$ cat config.mk
export PLATFORM = ihp-sg13g2
export DESIGN_NAME = pipe_stage_buffer
export DESIGN_NICKNAME = d
export VERILOG_FILES = /design/src/rtl/pipe_stage_buffer.sv
export SDC_FILE = /design/constraint.sdc
export NUM_CORES = 1
export LEC_CHECK = 0
export ABC_AREA = 1
export BUFFER_PORTS_ARGS = -buffer_cell sg13g2_buf_1
export CORE_MARGIN = 24
export CORE_UTILIZATION = 55
export CTS_CLUSTER_DIAMETER = 30
export CTS_CLUSTER_SIZE = 4
export DETAILED_ROUTE_END_ITERATION = 8
export GPL_ROUTABILITY_DRIVEN = 1
export GPL_TIMING_DRIVEN = 1
export PLACE_DENSITY = 0.8
export SLEW_MARGIN = 20
export SYNTH_ARGS = -nofsm -noshare
export SYNTH_HDL_FRONTEND = slang
export SYNTH_SLANG_ARGS = --single-unit
$ cat constraint.sdc
create_clock -name clk -period 7 [get_ports clk]
set_input_delay 1.05 -clock clk [delete_from_list [all_inputs] [get_ports clk]]
set_output_delay 1.05 -clock clk [all_outputs]
set_load 0.1 [all_outputs]
$ cat src/rtl/pipe_stage_buffer.sv
// -----------------------------------------------------------------------------
// pipe_stage_buffer
//   Valid/ready pipeline stage holding up to DEPTH payloads.
//     DEPTH = 1 : plain stage register; in_ready is combinational
//                 (!out_valid || out_ready), so back-to-back transfers run at
//                 full rate.
//     DEPTH = 2 : skid buffer; in_ready comes straight from a flop, which
//                 removes the combinational out_ready -> in_ready path.
//   A synchronous flush kills every held payload and any payload accepted on
//   the same edge. flushed_cnt reports how many were killed.
//
// Ports
//   clk          rising-edge clock
//   reset        asynchronous active-high reset
//   in_valid     upstream offers in_data
//   in_ready     stage can accept this cycle
//   in_data      upstream payload [DATA_W]
//   out_valid    stage presents out_data
//   out_ready    downstream accepts this cycle
//   out_data     head payload [DATA_W]
//   flush        synchronous kill of held and incoming payloads
//   occupancy    registered count of held payloads (0..DEPTH)
//   flushed_cnt  payloads discarded by the most recent flush (saturates at 3)
// -----------------------------------------------------------------------------
`timescale 1ns/1ps

module pipe_stage_buffer #(
  parameter int DATA_W = 102,
  parameter int DEPTH  = 2
) (
  input  logic              clk,
  input  logic              reset,
  input  logic              in_valid,
  output logic              in_ready,
  input  logic [DATA_W-1:0] in_data,
  output logic              out_valid,
  input  logic              out_ready,
  output logic [DATA_W-1:0] out_data,
  input  logic              flush,
  output logic [1:0]        occupancy,
  output logic [1:0]        flushed_cnt
);

  if (DEPTH != 1 && DEPTH != 2) begin : g_bad_depth
    $error("pipe_stage_buffer: DEPTH must be 1 or 2");
  end

  localparam bit SKID = (DEPTH == 2);

  // Storage: main entry drives the outputs, skid entry catches the payload
  // that arrives while main is stalled (DEPTH = 2 only).
  logic              r_main_valid;
  logic [DATA_W-1:0] r_main_data;
  logic              r_skid_valid;
  logic [DATA_W-1:0] r_skid_data;
  logic              r_in_ready;
  logic [1:0]        r_occupancy;
  logic [1:0]        r_flushed_cnt;

  logic              w_accept;
  logic              w_deliver;
  logic              w_main_valid_nxt;
  logic              w_skid_valid_nxt;
  logic              w_main_load;
  logic              w_main_from_skid;
  logic              w_skid_load;
  logic [2:0]        w_kill_cnt;

  // With DEPTH = 1 the main entry may be replaced on the same edge it is
  // delivered, hence the out_ready term.
  assign in_ready    = SKID ? r_in_ready : (!r_main_valid || out_ready);
  assign out_valid   = r_main_valid;
  assign out_data    = r_main_data;
  assign occupancy   = r_occupancy;
  assign flushed_cnt = r_flushed_cnt;

  // NOTE: every signal written here gets a default first, so no path through
  // the block leaves a value unassigned and no latch is inferred.
  always_comb begin
    w_accept         = in_valid && in_ready;
    w_deliver        = r_main_valid && out_ready;
    w_main_valid_nxt = r_main_valid;
    w_skid_valid_nxt = r_skid_valid;
    w_main_load      = 1'b0;
    w_main_from_skid = 1'b0;
    w_skid_load      = 1'b0;

    if (r_skid_valid) begin
      // in_ready is low here, so nothing new arrives; only a shift can happen.
      if (w_deliver) begin
        w_main_from_skid = 1'b1;
        w_skid_valid_nxt = 1'b0;
      end
    end else if (r_main_valid && !w_deliver) begin
      // Main is stalled: an accepted payload parks in the skid entry. For
      // DEPTH = 1 in_ready is low in this state, so the skid stays empty.
      if (w_accept) begin
        w_skid_load      = 1'b1;
        w_skid_valid_nxt = 1'b1;
      end
    end else begin
      // Empty or draining: the new payload (if any) goes straight to main.
      w_main_load      = w_accept;
      w_main_valid_nxt = w_accept;
    end

    // Payloads alive just before a flush edge: held entries not being
    // delivered plus any payload accepted on that edge.
    w_kill_cnt = {2'b00, r_main_valid} + {2'b00, r_skid_valid}
               + {2'b00, w_accept} - {2'b00, w_deliver};
  end

  // NOTE: sequential state uses non-blocking assignments so every flop samples
  // the pre-edge values regardless of statement order.
  always_ff @(posedge clk or posedge reset) begin
    if (reset) begin
      r_main_valid  <= 1'b0;
      r_skid_valid  <= 1'b0;
      r_in_ready    <= 1'b1;
      r_occupancy   <= 2'd0;
      r_flushed_cnt <= 2'd0;
      // NOTE: the payload registers are cleared on reset as well, so out_data
      // reads a defined zero out of reset rather than stale contents.
      r_main_data   <= '0;
      r_skid_data   <= '0;
    end else begin
      // Data registers move only on accept or shift; flush leaves them alone.
      if (w_main_from_skid) begin
        r_main_data <= r_skid_data;
      end else if (w_main_load) begin
        r_main_data <= in_data;
      end
      if (w_skid_load) begin
        r_skid_data <= in_data;
      end

      if (flush) begin
        r_main_valid  <= 1'b0;
        r_skid_valid  <= 1'b0;
        r_in_ready    <= 1'b1;
        r_occupancy   <= 2'd0;
        r_flushed_cnt <= (w_kill_cnt > 3'd3) ? 2'd3 : w_kill_cnt[1:0];
      end else begin
        r_main_valid <= w_main_valid_nxt;
        r_skid_valid <= w_skid_valid_nxt;
        r_in_ready   <= !w_skid_valid_nxt;
        r_occupancy  <= {1'b0, w_main_valid_nxt} + {1'b0, w_skid_valid_nxt};
      end
    end
  end

endmodule
$ cat ihp-sg13g2_excerpts/config.mk
# Excerpt of ihp-sg13g2/config.mk
# The design's config.mk overrides what is set with ?=.
export DONT_USE_CELLS += \
sg13g2_lgcp_1 \
sg13g2_sighold \
sg13g2_slgcp_1 \
sg13g2_dfrbp_2
export CORE_MARGIN ?= 17.5
export PLACE_DENSITY ?= 0.65
export MIN_ROUTING_LAYER    ?= Metal2
export MAX_ROUTING_LAYER    ?= Metal5
$ cat ihp-sg13g2_excerpts/tech.lef
# Excerpt of ihp-sg13g2/lef/sg13g2_tech.lef
LAYER Metal2
  TYPE ROUTING ;
  DIRECTION VERTICAL ;
  PITCH 0.48 ;
  WIDTH 0.20 ;
END Metal2
LAYER Metal3
  TYPE ROUTING ;
  DIRECTION HORIZONTAL ;
  PITCH 0.42 ;
  WIDTH 0.20 ;
END Metal3
LAYER Metal4
  TYPE ROUTING ;
  DIRECTION VERTICAL ;
  PITCH 0.48 ;
  WIDTH 0.20 ;
END Metal4
LAYER Metal5
  TYPE ROUTING ;
  DIRECTION HORIZONTAL ;
  PITCH 0.42 ;
  WIDTH 0.20 ;
END Metal5
# Excerpt of ihp-sg13g2/lef/sg13g2_stdcell.lef
SITE CoreSite
  CLASS CORE ;
  SIZE 0.48 BY 3.78 ;
END CoreSite
$ cat ihp-sg13g2_excerpts/setRC.tcl
# Excerpt of ihp-sg13g2/setRC.tcl
# Resistance in kohm and capacitance in pF, per um of wire. Final timing uses extracted values instead.
set_layer_rc -layer Metal2 -resistance 2.53519E-03 -capacitance 1.69121E-04
set_layer_rc -layer Metal3 -resistance 1.54329E-03 -capacitance 1.82832E-04
set_layer_rc -layer Metal4 -resistance 6.31424E-04 -capacitance 1.66454E-04
set_layer_rc -layer Metal5 -resistance 6.84051E-04 -capacitance 8.57431E-05
set_wire_rc -signal -resistance 2.07259E-03 -capacitance 1.73072E-04
set_wire_rc -clock -resistance 2.48603E-03 -capacitance 1.44812E-04
$ cat ihp-sg13g2_excerpts/cells.lib
/* Parts of the Liberty data used for synthesis and timing (excerpt, values as in the source).
   Cells: for some kinds of gate, the type with the most instances after synthesis. It also covers
   part of the worst setup path after layout. Delay tables are given for some arcs of that path.
   Where several tables fit an arc's edges, the slowest sets its delay; tables that set no delay on
   this path are left out. Other cells, attributes and tables are omitted. */
/* ihp-sg13g2/lib/sg13g2_stdcell_typ_1p20V_25C.lib */
library (sg13g2_stdcell_typ_1p20V_25C) {
  delay_model : table_lookup;
  capacitive_load_unit (1,pf);
  leakage_power_unit : "1pW";
  time_unit : "1ns";
  voltage_unit : "1V";
  nom_temperature : 25;
  nom_voltage : 1.2;
  operating_conditions (sg13g2_stdcell_typ_1p20V_25C) {
    process : 1;
    temperature : 25;
    voltage : 1.2;
  }
  lu_table_template (TIMING_DELAY_7x7ds1) {
    variable_1 : input_net_transition;
    variable_2 : total_output_net_capacitance;
  }
  cell (sg13g2_a21oi_1) {
    area : 9.072;
    cell_leakage_power : 114.477;
    pin (Y) {
      direction : "output";
      function : "!((A1*A2)+B1)";
      max_capacitance : 0.3;
      timing () {
        related_pin : "B1";
        timing_sense : negative_unate;
        timing_type : combinational;
        when : "(A1 * !A2)";
        cell_rise (TIMING_DELAY_7x7ds1) {
          index_1 ("0.0186, 0.0966, 0.174, 0.3294, 0.6408, 1.263, 2.5074");
          index_2 ("0.001, 0.0234, 0.039, 0.0648, 0.108, 0.18, 0.3");
          values ( \
            "0.0442518, 0.177882, 0.26846, 0.41776, 0.667508, 1.08338, 1.7764", \
            "0.0714742, 0.213119, 0.303945, 0.453705, 0.703854, 1.11994, 1.81422", \
            "0.0880628, 0.246723, 0.338496, 0.488213, 0.738568, 1.15557, 1.84807", \
            "0.110441, 0.306734, 0.407092, 0.56081, 0.811394, 1.22783, 1.92065", \
            "0.141166, 0.397947, 0.520893, 0.695059, 0.958079, 1.3774, 2.0701", \
            "0.181362, 0.523613, 0.681658, 0.900786, 1.2082, 1.66193, 2.36418", \
            "0.233712, 0.687653, 0.901985, 1.1898, 1.58521, 2.13159, 2.91669" \
          );
        }
      }
    }
    pin (A1) {
      direction : "input";
      capacitance : 0.00301392;
      rise_capacitance : 0.00298592;
      fall_capacitance : 0.00304192;
    }
    pin (A2) {
      direction : "input";
      capacitance : 0.00304949;
      rise_capacitance : 0.00309582;
      fall_capacitance : 0.00300316;
    }
    pin (B1) {
      direction : "input";
      capacitance : 0.00287829;
      rise_capacitance : 0.0029488;
      fall_capacitance : 0.00280779;
    }
  }
  cell (sg13g2_dfrbpq_1) {
    area : 48.9888;
    cell_leakage_power : 510.516;
    pin (Q) {
      direction : "output";
      function : "IQ";
      max_capacitance : 0.3;
    }
    pin (CLK) {
      direction : "input";
      capacitance : 0.00276968;
      rise_capacitance : 0.00296935;
      fall_capacitance : 0.00253673;
    }
    pin (D) {
      direction : "input";
      capacitance : 0.00141962;
      rise_capacitance : 0.00140953;
      fall_capacitance : 0.00142972;
    }
    pin (RESET_B) {
      direction : "input";
      capacitance : 0.00508666;
      rise_capacitance : 0.00509659;
      fall_capacitance : 0.00507838;
    }
    ff (IQ,IQN) {
      clear : "RESET_B'";
      clocked_on : "CLK";
      next_state : "D";
    }
  }
  cell (sg13g2_nand2_1) {
    area : 7.2576;
    cell_leakage_power : 81.2456;
    pin (Y) {
      direction : "output";
      function : "!(A*B)";
      max_capacitance : 0.3;
    }
    pin (A) {
      direction : "input";
      capacitance : 0.00288593;
      rise_capacitance : 0.00292764;
      fall_capacitance : 0.00284422;
    }
    pin (B) {
      direction : "input";
      capacitance : 0.00297812;
      rise_capacitance : 0.00309603;
      fall_capacitance : 0.0028602;
    }
  }
  cell (sg13g2_nand3_1) {
    area : 9.072;
    pin (Y) {
      direction : "output";
      function : "!(A*B*C)";
      max_capacitance : 0.3;
      timing () {
        related_pin : "C";
        timing_sense : negative_unate;
        timing_type : combinational;
        cell_fall (TIMING_DELAY_7x7ds1) {
          index_1 ("0.0186, 0.0966, 0.174, 0.3294, 0.6408, 1.263, 2.5074");
          index_2 ("0.001, 0.0234, 0.039, 0.0648, 0.108, 0.18, 0.3");
          values ( \
            "0.0571511, 0.192513, 0.285443, 0.439264, 0.696317, 1.12471, 1.839", \
            "0.0828929, 0.223763, 0.317191, 0.471129, 0.728545, 1.15743, 1.87152", \
            "0.099889, 0.250183, 0.344842, 0.499122, 0.756678, 1.18554, 1.8998", \
            "0.123249, 0.295429, 0.395541, 0.55316, 0.811579, 1.24064, 1.95658", \
            "0.153729, 0.37037, 0.482429, 0.65214, 0.919915, 1.35218, 2.06685", \
            "0.191117, 0.4857, 0.621321, 0.817591, 1.11162, 1.56554, 2.29138", \
            "0.248953, 0.650458, 0.832689, 1.07665, 1.42319, 1.93123, 2.70611" \
          );
        }
      }
    }
    pin (A) {
      direction : "input";
      capacitance : 0.00287977;
      rise_capacitance : 0.00291574;
      fall_capacitance : 0.0028438;
    }
    pin (B) {
      direction : "input";
      capacitance : 0.00300949;
      rise_capacitance : 0.00311491;
      fall_capacitance : 0.00290407;
    }
    pin (C) {
      direction : "input";
      capacitance : 0.00297917;
      rise_capacitance : 0.00310025;
      fall_capacitance : 0.00285809;
    }
  }
  cell (sg13g2_nor2_1) {
    area : 7.2576;
    cell_leakage_power : 82.9235;
    pin (Y) {
      direction : "output";
      function : "!(A+B)";
      max_capacitance : 0.3;
      timing () {
        related_pin : "B";
        timing_sense : negative_unate;
        timing_type : combinational;
        cell_fall (TIMING_DELAY_7x7ds1) {
          index_1 ("0.0186, 0.0966, 0.174, 0.3294, 0.6408, 1.263, 2.5074");
          index_2 ("0.001, 0.0234, 0.039, 0.0648, 0.108, 0.18, 0.3");
          values ( \
            "0.0219387, 0.0737406, 0.108211, 0.165142, 0.260506, 0.419373, 0.68405", \
            "0.0431965, 0.119781, 0.157191, 0.215366, 0.310773, 0.469518, 0.734276", \
            "0.0545436, 0.154157, 0.198188, 0.261703, 0.359724, 0.518755, 0.783124", \
            "0.0688692, 0.205559, 0.262306, 0.339533, 0.449556, 0.615191, 0.880689", \
            "0.0873237, 0.280785, 0.358076, 0.459941, 0.597672, 0.790102, 1.0737", \
            "0.10902, 0.384406, 0.495475, 0.63532, 0.822689, 1.06863, 1.40788", \
            "0.131103, 0.515321, 0.67762, 0.882984, 1.14255, 1.48329, 1.92656" \
          );
        }
      }
    }
    pin (A) {
      direction : "input";
      capacitance : 0.00304068;
      rise_capacitance : 0.00301218;
      fall_capacitance : 0.00306918;
    }
    pin (B) {
      direction : "input";
      capacitance : 0.00291906;
      rise_capacitance : 0.00299277;
      fall_capacitance : 0.00284534;
    }
  }
}
* Yosys cells after proc, flatten, opt, wreduce, memory -nomap -nowiden
Index checks and enable logic that the tools add are counted.
Storage, ports and cells: input bits 107, logic and storage cells 36, register bits after elaboration 211, output and inout port bits 108
Operators by class: magnitude comparators 1, add/sub/neg operators 4, reductions and logical operators 6, mux-type cells 18
Operators with widths (number):
- 102-bit 2-to-1 mux | 2
- 1-bit 2-to-1 mux | 14
- 1-bit by 1-bit adder with 2-bit output | 2
- 2-bit 2-to-1 mux | 2
- 2-bit by 1-bit adder with 3-bit output | 1
- 3-bit by 2-bit greater-than comparator with 1-bit output, second input constant | 1
- 1-bit logical AND | 3
- 3-bit by 1-bit subtractor with 3-bit output | 1
- 1-bit logical NOT | 2
- 2-bit nonzero test | 1

* Logic depth before layout (Yosys ltp)
depth in word-level cells 7, mapped depth 10, gate-level depth less buffers 8

* Worst setup path before layout
No wires, ideal clock.
path type input port to flip-flop, start point in in_valid, end point reg r_main_data[10], in the netlist out_data[10], setup time 0.123 ns, arrival time 1.641 ns, stages 9, buffers on the path 3, path slack 5.236 ns, cell sequence nand2_2 > nor2_2 > nand2b_1 > nand2_2 > buf_8 > buf_16 > buf_16 > nor2_2 > a21oi_2
Between the ends: longest elaborated chain between the ends 4
RTL lines:
- from (decl) | RTL line 33 | input logic in_valid,
- 1-bit logical AND | RTL line 80 | w_accept = in_valid && in_ready;
- 1-bit 2-to-1 mux | RTL line 94 | end else if (r_main_valid && !w_deliver) begin
- 1-bit 2-to-1 mux | RTL line 88 | if (r_skid_valid) begin
- 2-bit nonzero test (no line)
- to (signal assigned) | RTL line 129 | r_main_data <= r_skid_data;
- to (signal assigned) | RTL line 131 | r_main_data <= in_data;
- to (decl) | RTL line 53 | logic [DATA_W-1:0] r_main_data;
Every way passes these cells. A chain may end at the register's enable or synchronous reset.

* Worst setup path in the final report
start point in out_ready, end point reg r_main_data[7], in the netlist out_data[7]
Between the ends: longest elaborated chain between the ends 6, elaborated cells on any way between the ends 9, those cells by class mux (5); reduce/logical (4)
RTL lines:
- from (decl) | RTL line 37 | input logic out_ready,
- 1-bit logical AND * | RTL line 81 | w_deliver = r_main_valid && out_ready;
- 1-bit logical NOT | RTL line 94
- 1-bit logical AND | RTL line 94
- 1-bit 2-to-1 mux | RTL line 94
- 1-bit 2-to-1 mux | RTL line 88
- 2-bit nonzero test (no line)
Mark *: on every way between the ends. The rest lies on a longest branch, timed or not.

* Cells and area after synthesis, for the excerpt's cell types
Cells by type:
- dfrbpq_1 | number 211, total area 10336.6 µm²
- a21oi_1 | number 135, total area 1224.7 µm²
- nor2_1 | number 133, total area 965.3 µm²
- nand2_1 | number 127, total area 921.7 µm²
- nand3_1 | number 6, total area 54.4 µm²
- types not in the excerpt (13) | number 424, total area 4646.6 µm²
- total | number 1036, total area 18149.4 µm²

* Slew, load and delay along the final worst setup path
Loads are pin plus wire capacitance. Wire resistance can move a delay away from a plain table lookup.
Start of the path: path type input port to flip-flop, arrival at the input port 1.0500 ns
Arc by arc:
- buf_1 | pins A->X, transitions rise->rise, input wire delay 0.0001 ns, slew at the input 0.0002 ns, fanout 4, load capacitance 0.0198 pF, arc delay 0.0967 ns, output arrival 1.1468 ns
- nand3_1 | pins C->Y, transitions rise->fall, input wire delay 0.0002 ns, slew at the input 0.0878 ns, fanout 8, load capacitance 0.0364 pF, arc delay 0.2977 ns, output arrival 1.4447 ns
- nand2_2 | pins B->Y, transitions fall->rise, input wire delay 0.0004 ns, slew at the input 0.3168 ns, fanout 6, load capacitance 0.0280 pF, arc delay 0.1595 ns, output arrival 1.6046 ns
- buf_1 | pins A->X, transitions rise->rise, input wire delay 0.0004 ns, slew at the input 0.1241 ns, fanout 7, load capacitance 0.0481 pF, arc delay 0.2247 ns, output arrival 1.8297 ns
- buf_1 | pins A->X, transitions rise->rise, input wire delay 0.0015 ns, slew at the input 0.2009 ns, fanout 6, load capacitance 0.0442 pF, arc delay 0.2340 ns, output arrival 2.0652 ns
- buf_1 | pins A->X, transitions rise->rise, input wire delay 0.0011 ns, slew at the input 0.1857 ns, fanout 8, load capacitance 0.0470 pF, arc delay 0.2388 ns, output arrival 2.3051 ns
- buf_1 | pins A->X, transitions rise->rise, input wire delay 0.0004 ns, slew at the input 0.1964 ns, fanout 8, load capacitance 0.0586 pF, arc delay 0.2727 ns, output arrival 2.5782 ns
- buf_1 | pins A->X, transitions rise->rise, input wire delay 0.0003 ns, slew at the input 0.2431 ns, fanout 6, load capacitance 0.0371 pF, arc delay 0.2229 ns, output arrival 2.8014 ns
- buf_1 | pins A->X, transitions rise->rise, input wire delay 0.0006 ns, slew at the input 0.1574 ns, fanout 8, load capacitance 0.0425 pF, arc delay 0.2192 ns, output arrival 3.0212 ns
- nor2_1 | pins B->Y, transitions rise->fall, input wire delay 0.0005 ns, slew at the input 0.1785 ns, fanout 1, load capacitance 0.0038 pF, arc delay 0.0674 ns, output arrival 3.0891 ns
- a21oi_1 | pins B1->Y, transitions fall->rise, input wire delay 0.0000 ns, slew at the input 0.0466 ns, fanout 1, load capacitance 0.0025 pF, arc delay 0.0634 ns, output arrival 3.1525 ns
At the end point: arrival time 3.1525 ns, data required time 7.2579 ns, path slack 4.1054 ns

==> metrics.md <==
| Metric | Value |
|---|---|
| Yosys reg bits | 211 |
| Failing checks | fanout limit |
| Largest net degree at the start of global routing | 17 |
| Core Box Area | 0.0322 mm2 |
| Mux contribution to synthesized area | 0% |
| Clock Pin Slew Worst Setup and Hold Paths | 20 ps |
| Max FO, Critical Path | 8 |
| Post CTS Setup Buffer Count | 0 |
| Die Ht | 230 um |
| Peak supply drop | 2480 uV |
| Final wirelength | 37100 um |
| Starting Density | 56.3% |
| # Max-Cap Violations | 0 |
| Fin. max-slew vios | 0 |
| IO Count | 215 |
| # setup viols final | 0 |
| Reg-to-reg endpoint | out_data[7] |
| Reg2Reg Depth | 10 |
| Clk_skew | 4.51 ps |
| Vias per cell | 5.71 |
| Residual DRC count | 0 |
| Via count | 8102 |
| Post-route cell area | 0.0231 mm2 |
| Syn Inst Count | 1036 |
| Status | finished, violations left |
| Routability cong. | 0.537 |
| Total track usage | 9.41% |
| Unrepaired setup endpoints after global routing | no |
| CTS root buffer | buf_8 |
| H-tree depth | 4 |
| Fmax | 345 MHz |
| Slew margin rel. | 81.8% |
| Final period util | 41.4% |
| Crit path to | out_data[7] |
| Power density cells | 213 mW/mm2 |
| Worst setup SP type | primary input |
| Hold Crit Depth | 2 |
| Hold_buf cts | 0 |
| Well Taps | 0 |
| Max-fanout violation count | 1 |
| Clock Latency Late Sink | 380 ps |
| CTS Sinks | 211 |
| Pleak | 794 nW |
| Sequential fraction of the synthesis area | 57.0% |
| XOR/XNOR Fraction of Synth Area | 0% |
| Routed wire per std cell | 26.1 um |
| Detailed-placement wirelength estimate | 27000 um |
| DIE AREA | 0.0527 mm2 |
| Post-CTS resize count | 0 |
| R2R setup slack | 4580 ps |
| Compound-Gate Fraction of Synth Area | 17.4% |
| Simple-gate share of the synthesized area | 14.6% |
| Number of antenna violations at the first check in global routing | 0 |
| Number of diodes | 0 |
| Actual slew at the worst max-slew pin | 457 ps |
| Hold Fails Final Rpt | 0 |
| Initial drt markers | 485 |
| Hold Slack | 286 ps |
| First-pass GRT wire length | 57700 um |
| CP startpoint | out_ready |
| Clock tree from TritonCTS | done |
| Setup CP Type | primary input to flop |
| Clk buf depth | 3 |
| Drt first pass iters | 4 |
| CP Data Required Time | 7260 ps |
| Final setup TNS | 0 ps |
| CTS buffer count | 80 |
| Ys Warns | 1 |
| Mapped Area | 0.0181 mm2 |
| Grt ovf | 0 |
| Vias in the first global route | 8365 |
| Row Count | 47 |
| Final #Nets | 1502 |
| Hold Crit Class | flop to flop |
| Dpl cell area | 0.0193 mm2 |
| Die Wd | 230 um |
| WP data arrival | 3150 ps |
| Avg Inst Size Synth | 17.5 um2 |
| CP Capture Type | flop |
| Largest family of logic cells by synthesized area | compound AO/OA/AOI/OAI gates |
| ANT nets after route | 0 |
| Share of layout cells above drive strength 1 | 15.5% |
| Fin crit period | 2890 ps |
| IO buf count | 214 |
| Number of distinct library cells after synthesis | 18 |
| RR Startpoint | out_valid |
| Area Overhead vs Synth | 27.2% |
| Net Count, Synth | 1143 |
## cells in the final DEF (no fill, tap or decap)
cell,count
a21oi_1,135
a21oi_2,60
a22oi_1,1
buf_1,348
buf_16,80
buf_8,1
dfrbpq_1,211
inv_1,121
inv_2,13
inv_4,1
nand2_1,127
nand2_2,3
nand2b_1,1
nand3_1,6
nor2_1,133
nor2_2,62
o21ai_1,115
## routing by layer
metal   global-route usage, %  routed length (um)
Metal3                   13.6               15200
Metal2                   25.0               20800
Metal4                  0.276                1030
Metal5                      0                   0
## power breakdown
part,internal (mW),switching [mW]
Combinational,0.134,0.550
Clock,1.68,0.557
Sequential,1.92,0.0824
Total,3.73,1.19
## sequential cells by signal, summed over array words and instances, names as in the netlist
name,cells
out_data,102
r_skid_data,102
flushed_cnt,2
occupancy,2
in_ready,1
out_valid,1
r_skid_valid,1
## cell usage after synthesis
cell type / instances / area share [%]
buf_16: 7 / 1.7
inv_1: 110 / 3.3
nand2b_1: 1 / 0.050
nor2_1: 133 / 5.3
buf_1: 4 / 0.16
nand2_2: 3 / 0.18
a22oi_1: 1 / 0.060
a21oi_1: 135 / 6.7
buf_2: 9 / 0.45
a21oi_2: 60 / 4.8
dfrbpq_1: 211 / 57
inv_4: 1 / 0.060
nor2_2: 62 / 3.7
buf_4: 26 / 2.1
buf_8: 25 / 3.2
o21ai_1: 115 / 5.7
nand3_1: 6 / 0.30
nand2_1: 127 / 5.1
## logic make-up after synthesis
| kind of cell | after synthesis |
|---|---|
| buffers and inverters | 182 |
| DFF | 211 |
| and+or+nand+nor | 332 |
| AOI/OAI and AO/OA | 311 |
## through the flow
step           util [%]  setup slack [ps]  instances  power [mW]
2_1_floorplan         -              2170       1036        2.59
3_3_place_gp       59.8              3870       1313        2.66
3_5_place_dp       59.8              3750       1313        2.68
4_1_cts            71.6              4110       1418        4.94
5_1_grt            71.6              3940       1418        5.06
6_report           71.6              4110       1418        4.92
## worst min-delay path by stage
stage	endpoint	slack, ps	start
after floorplan	r_skid_data[55]	270	r_skid_data[55]
after global placement	r_skid_data[65]	280	r_skid_data[65]
after detailed placement	r_skid_data[36]	280	r_skid_data[36]
after CTS	r_skid_data[36]	290	r_skid_data[36]
after global routing	r_skid_data[35]	300	r_skid_data[35]
final	r_skid_data[25]	290	r_skid_data[25]
## area by class of cell
type	count	area, um2
sequential	211	10300
timing repair buffer	348	2530
clock inverter	24	154
clock buffer	81	3650
inverter	111	610
multi-input combinational	643	5810
fill	1338	9150
## critical path, stage by stage
cell and delay [ps]:
buf_1 100, nand3_1 300, nand2_2 160, buf_1 220, buf_1 230, buf_1 240
buf_1 270, buf_1 220, buf_1 220, nor2_1 70, a21oi_1 60
Power figures use the tool's default switching activity.
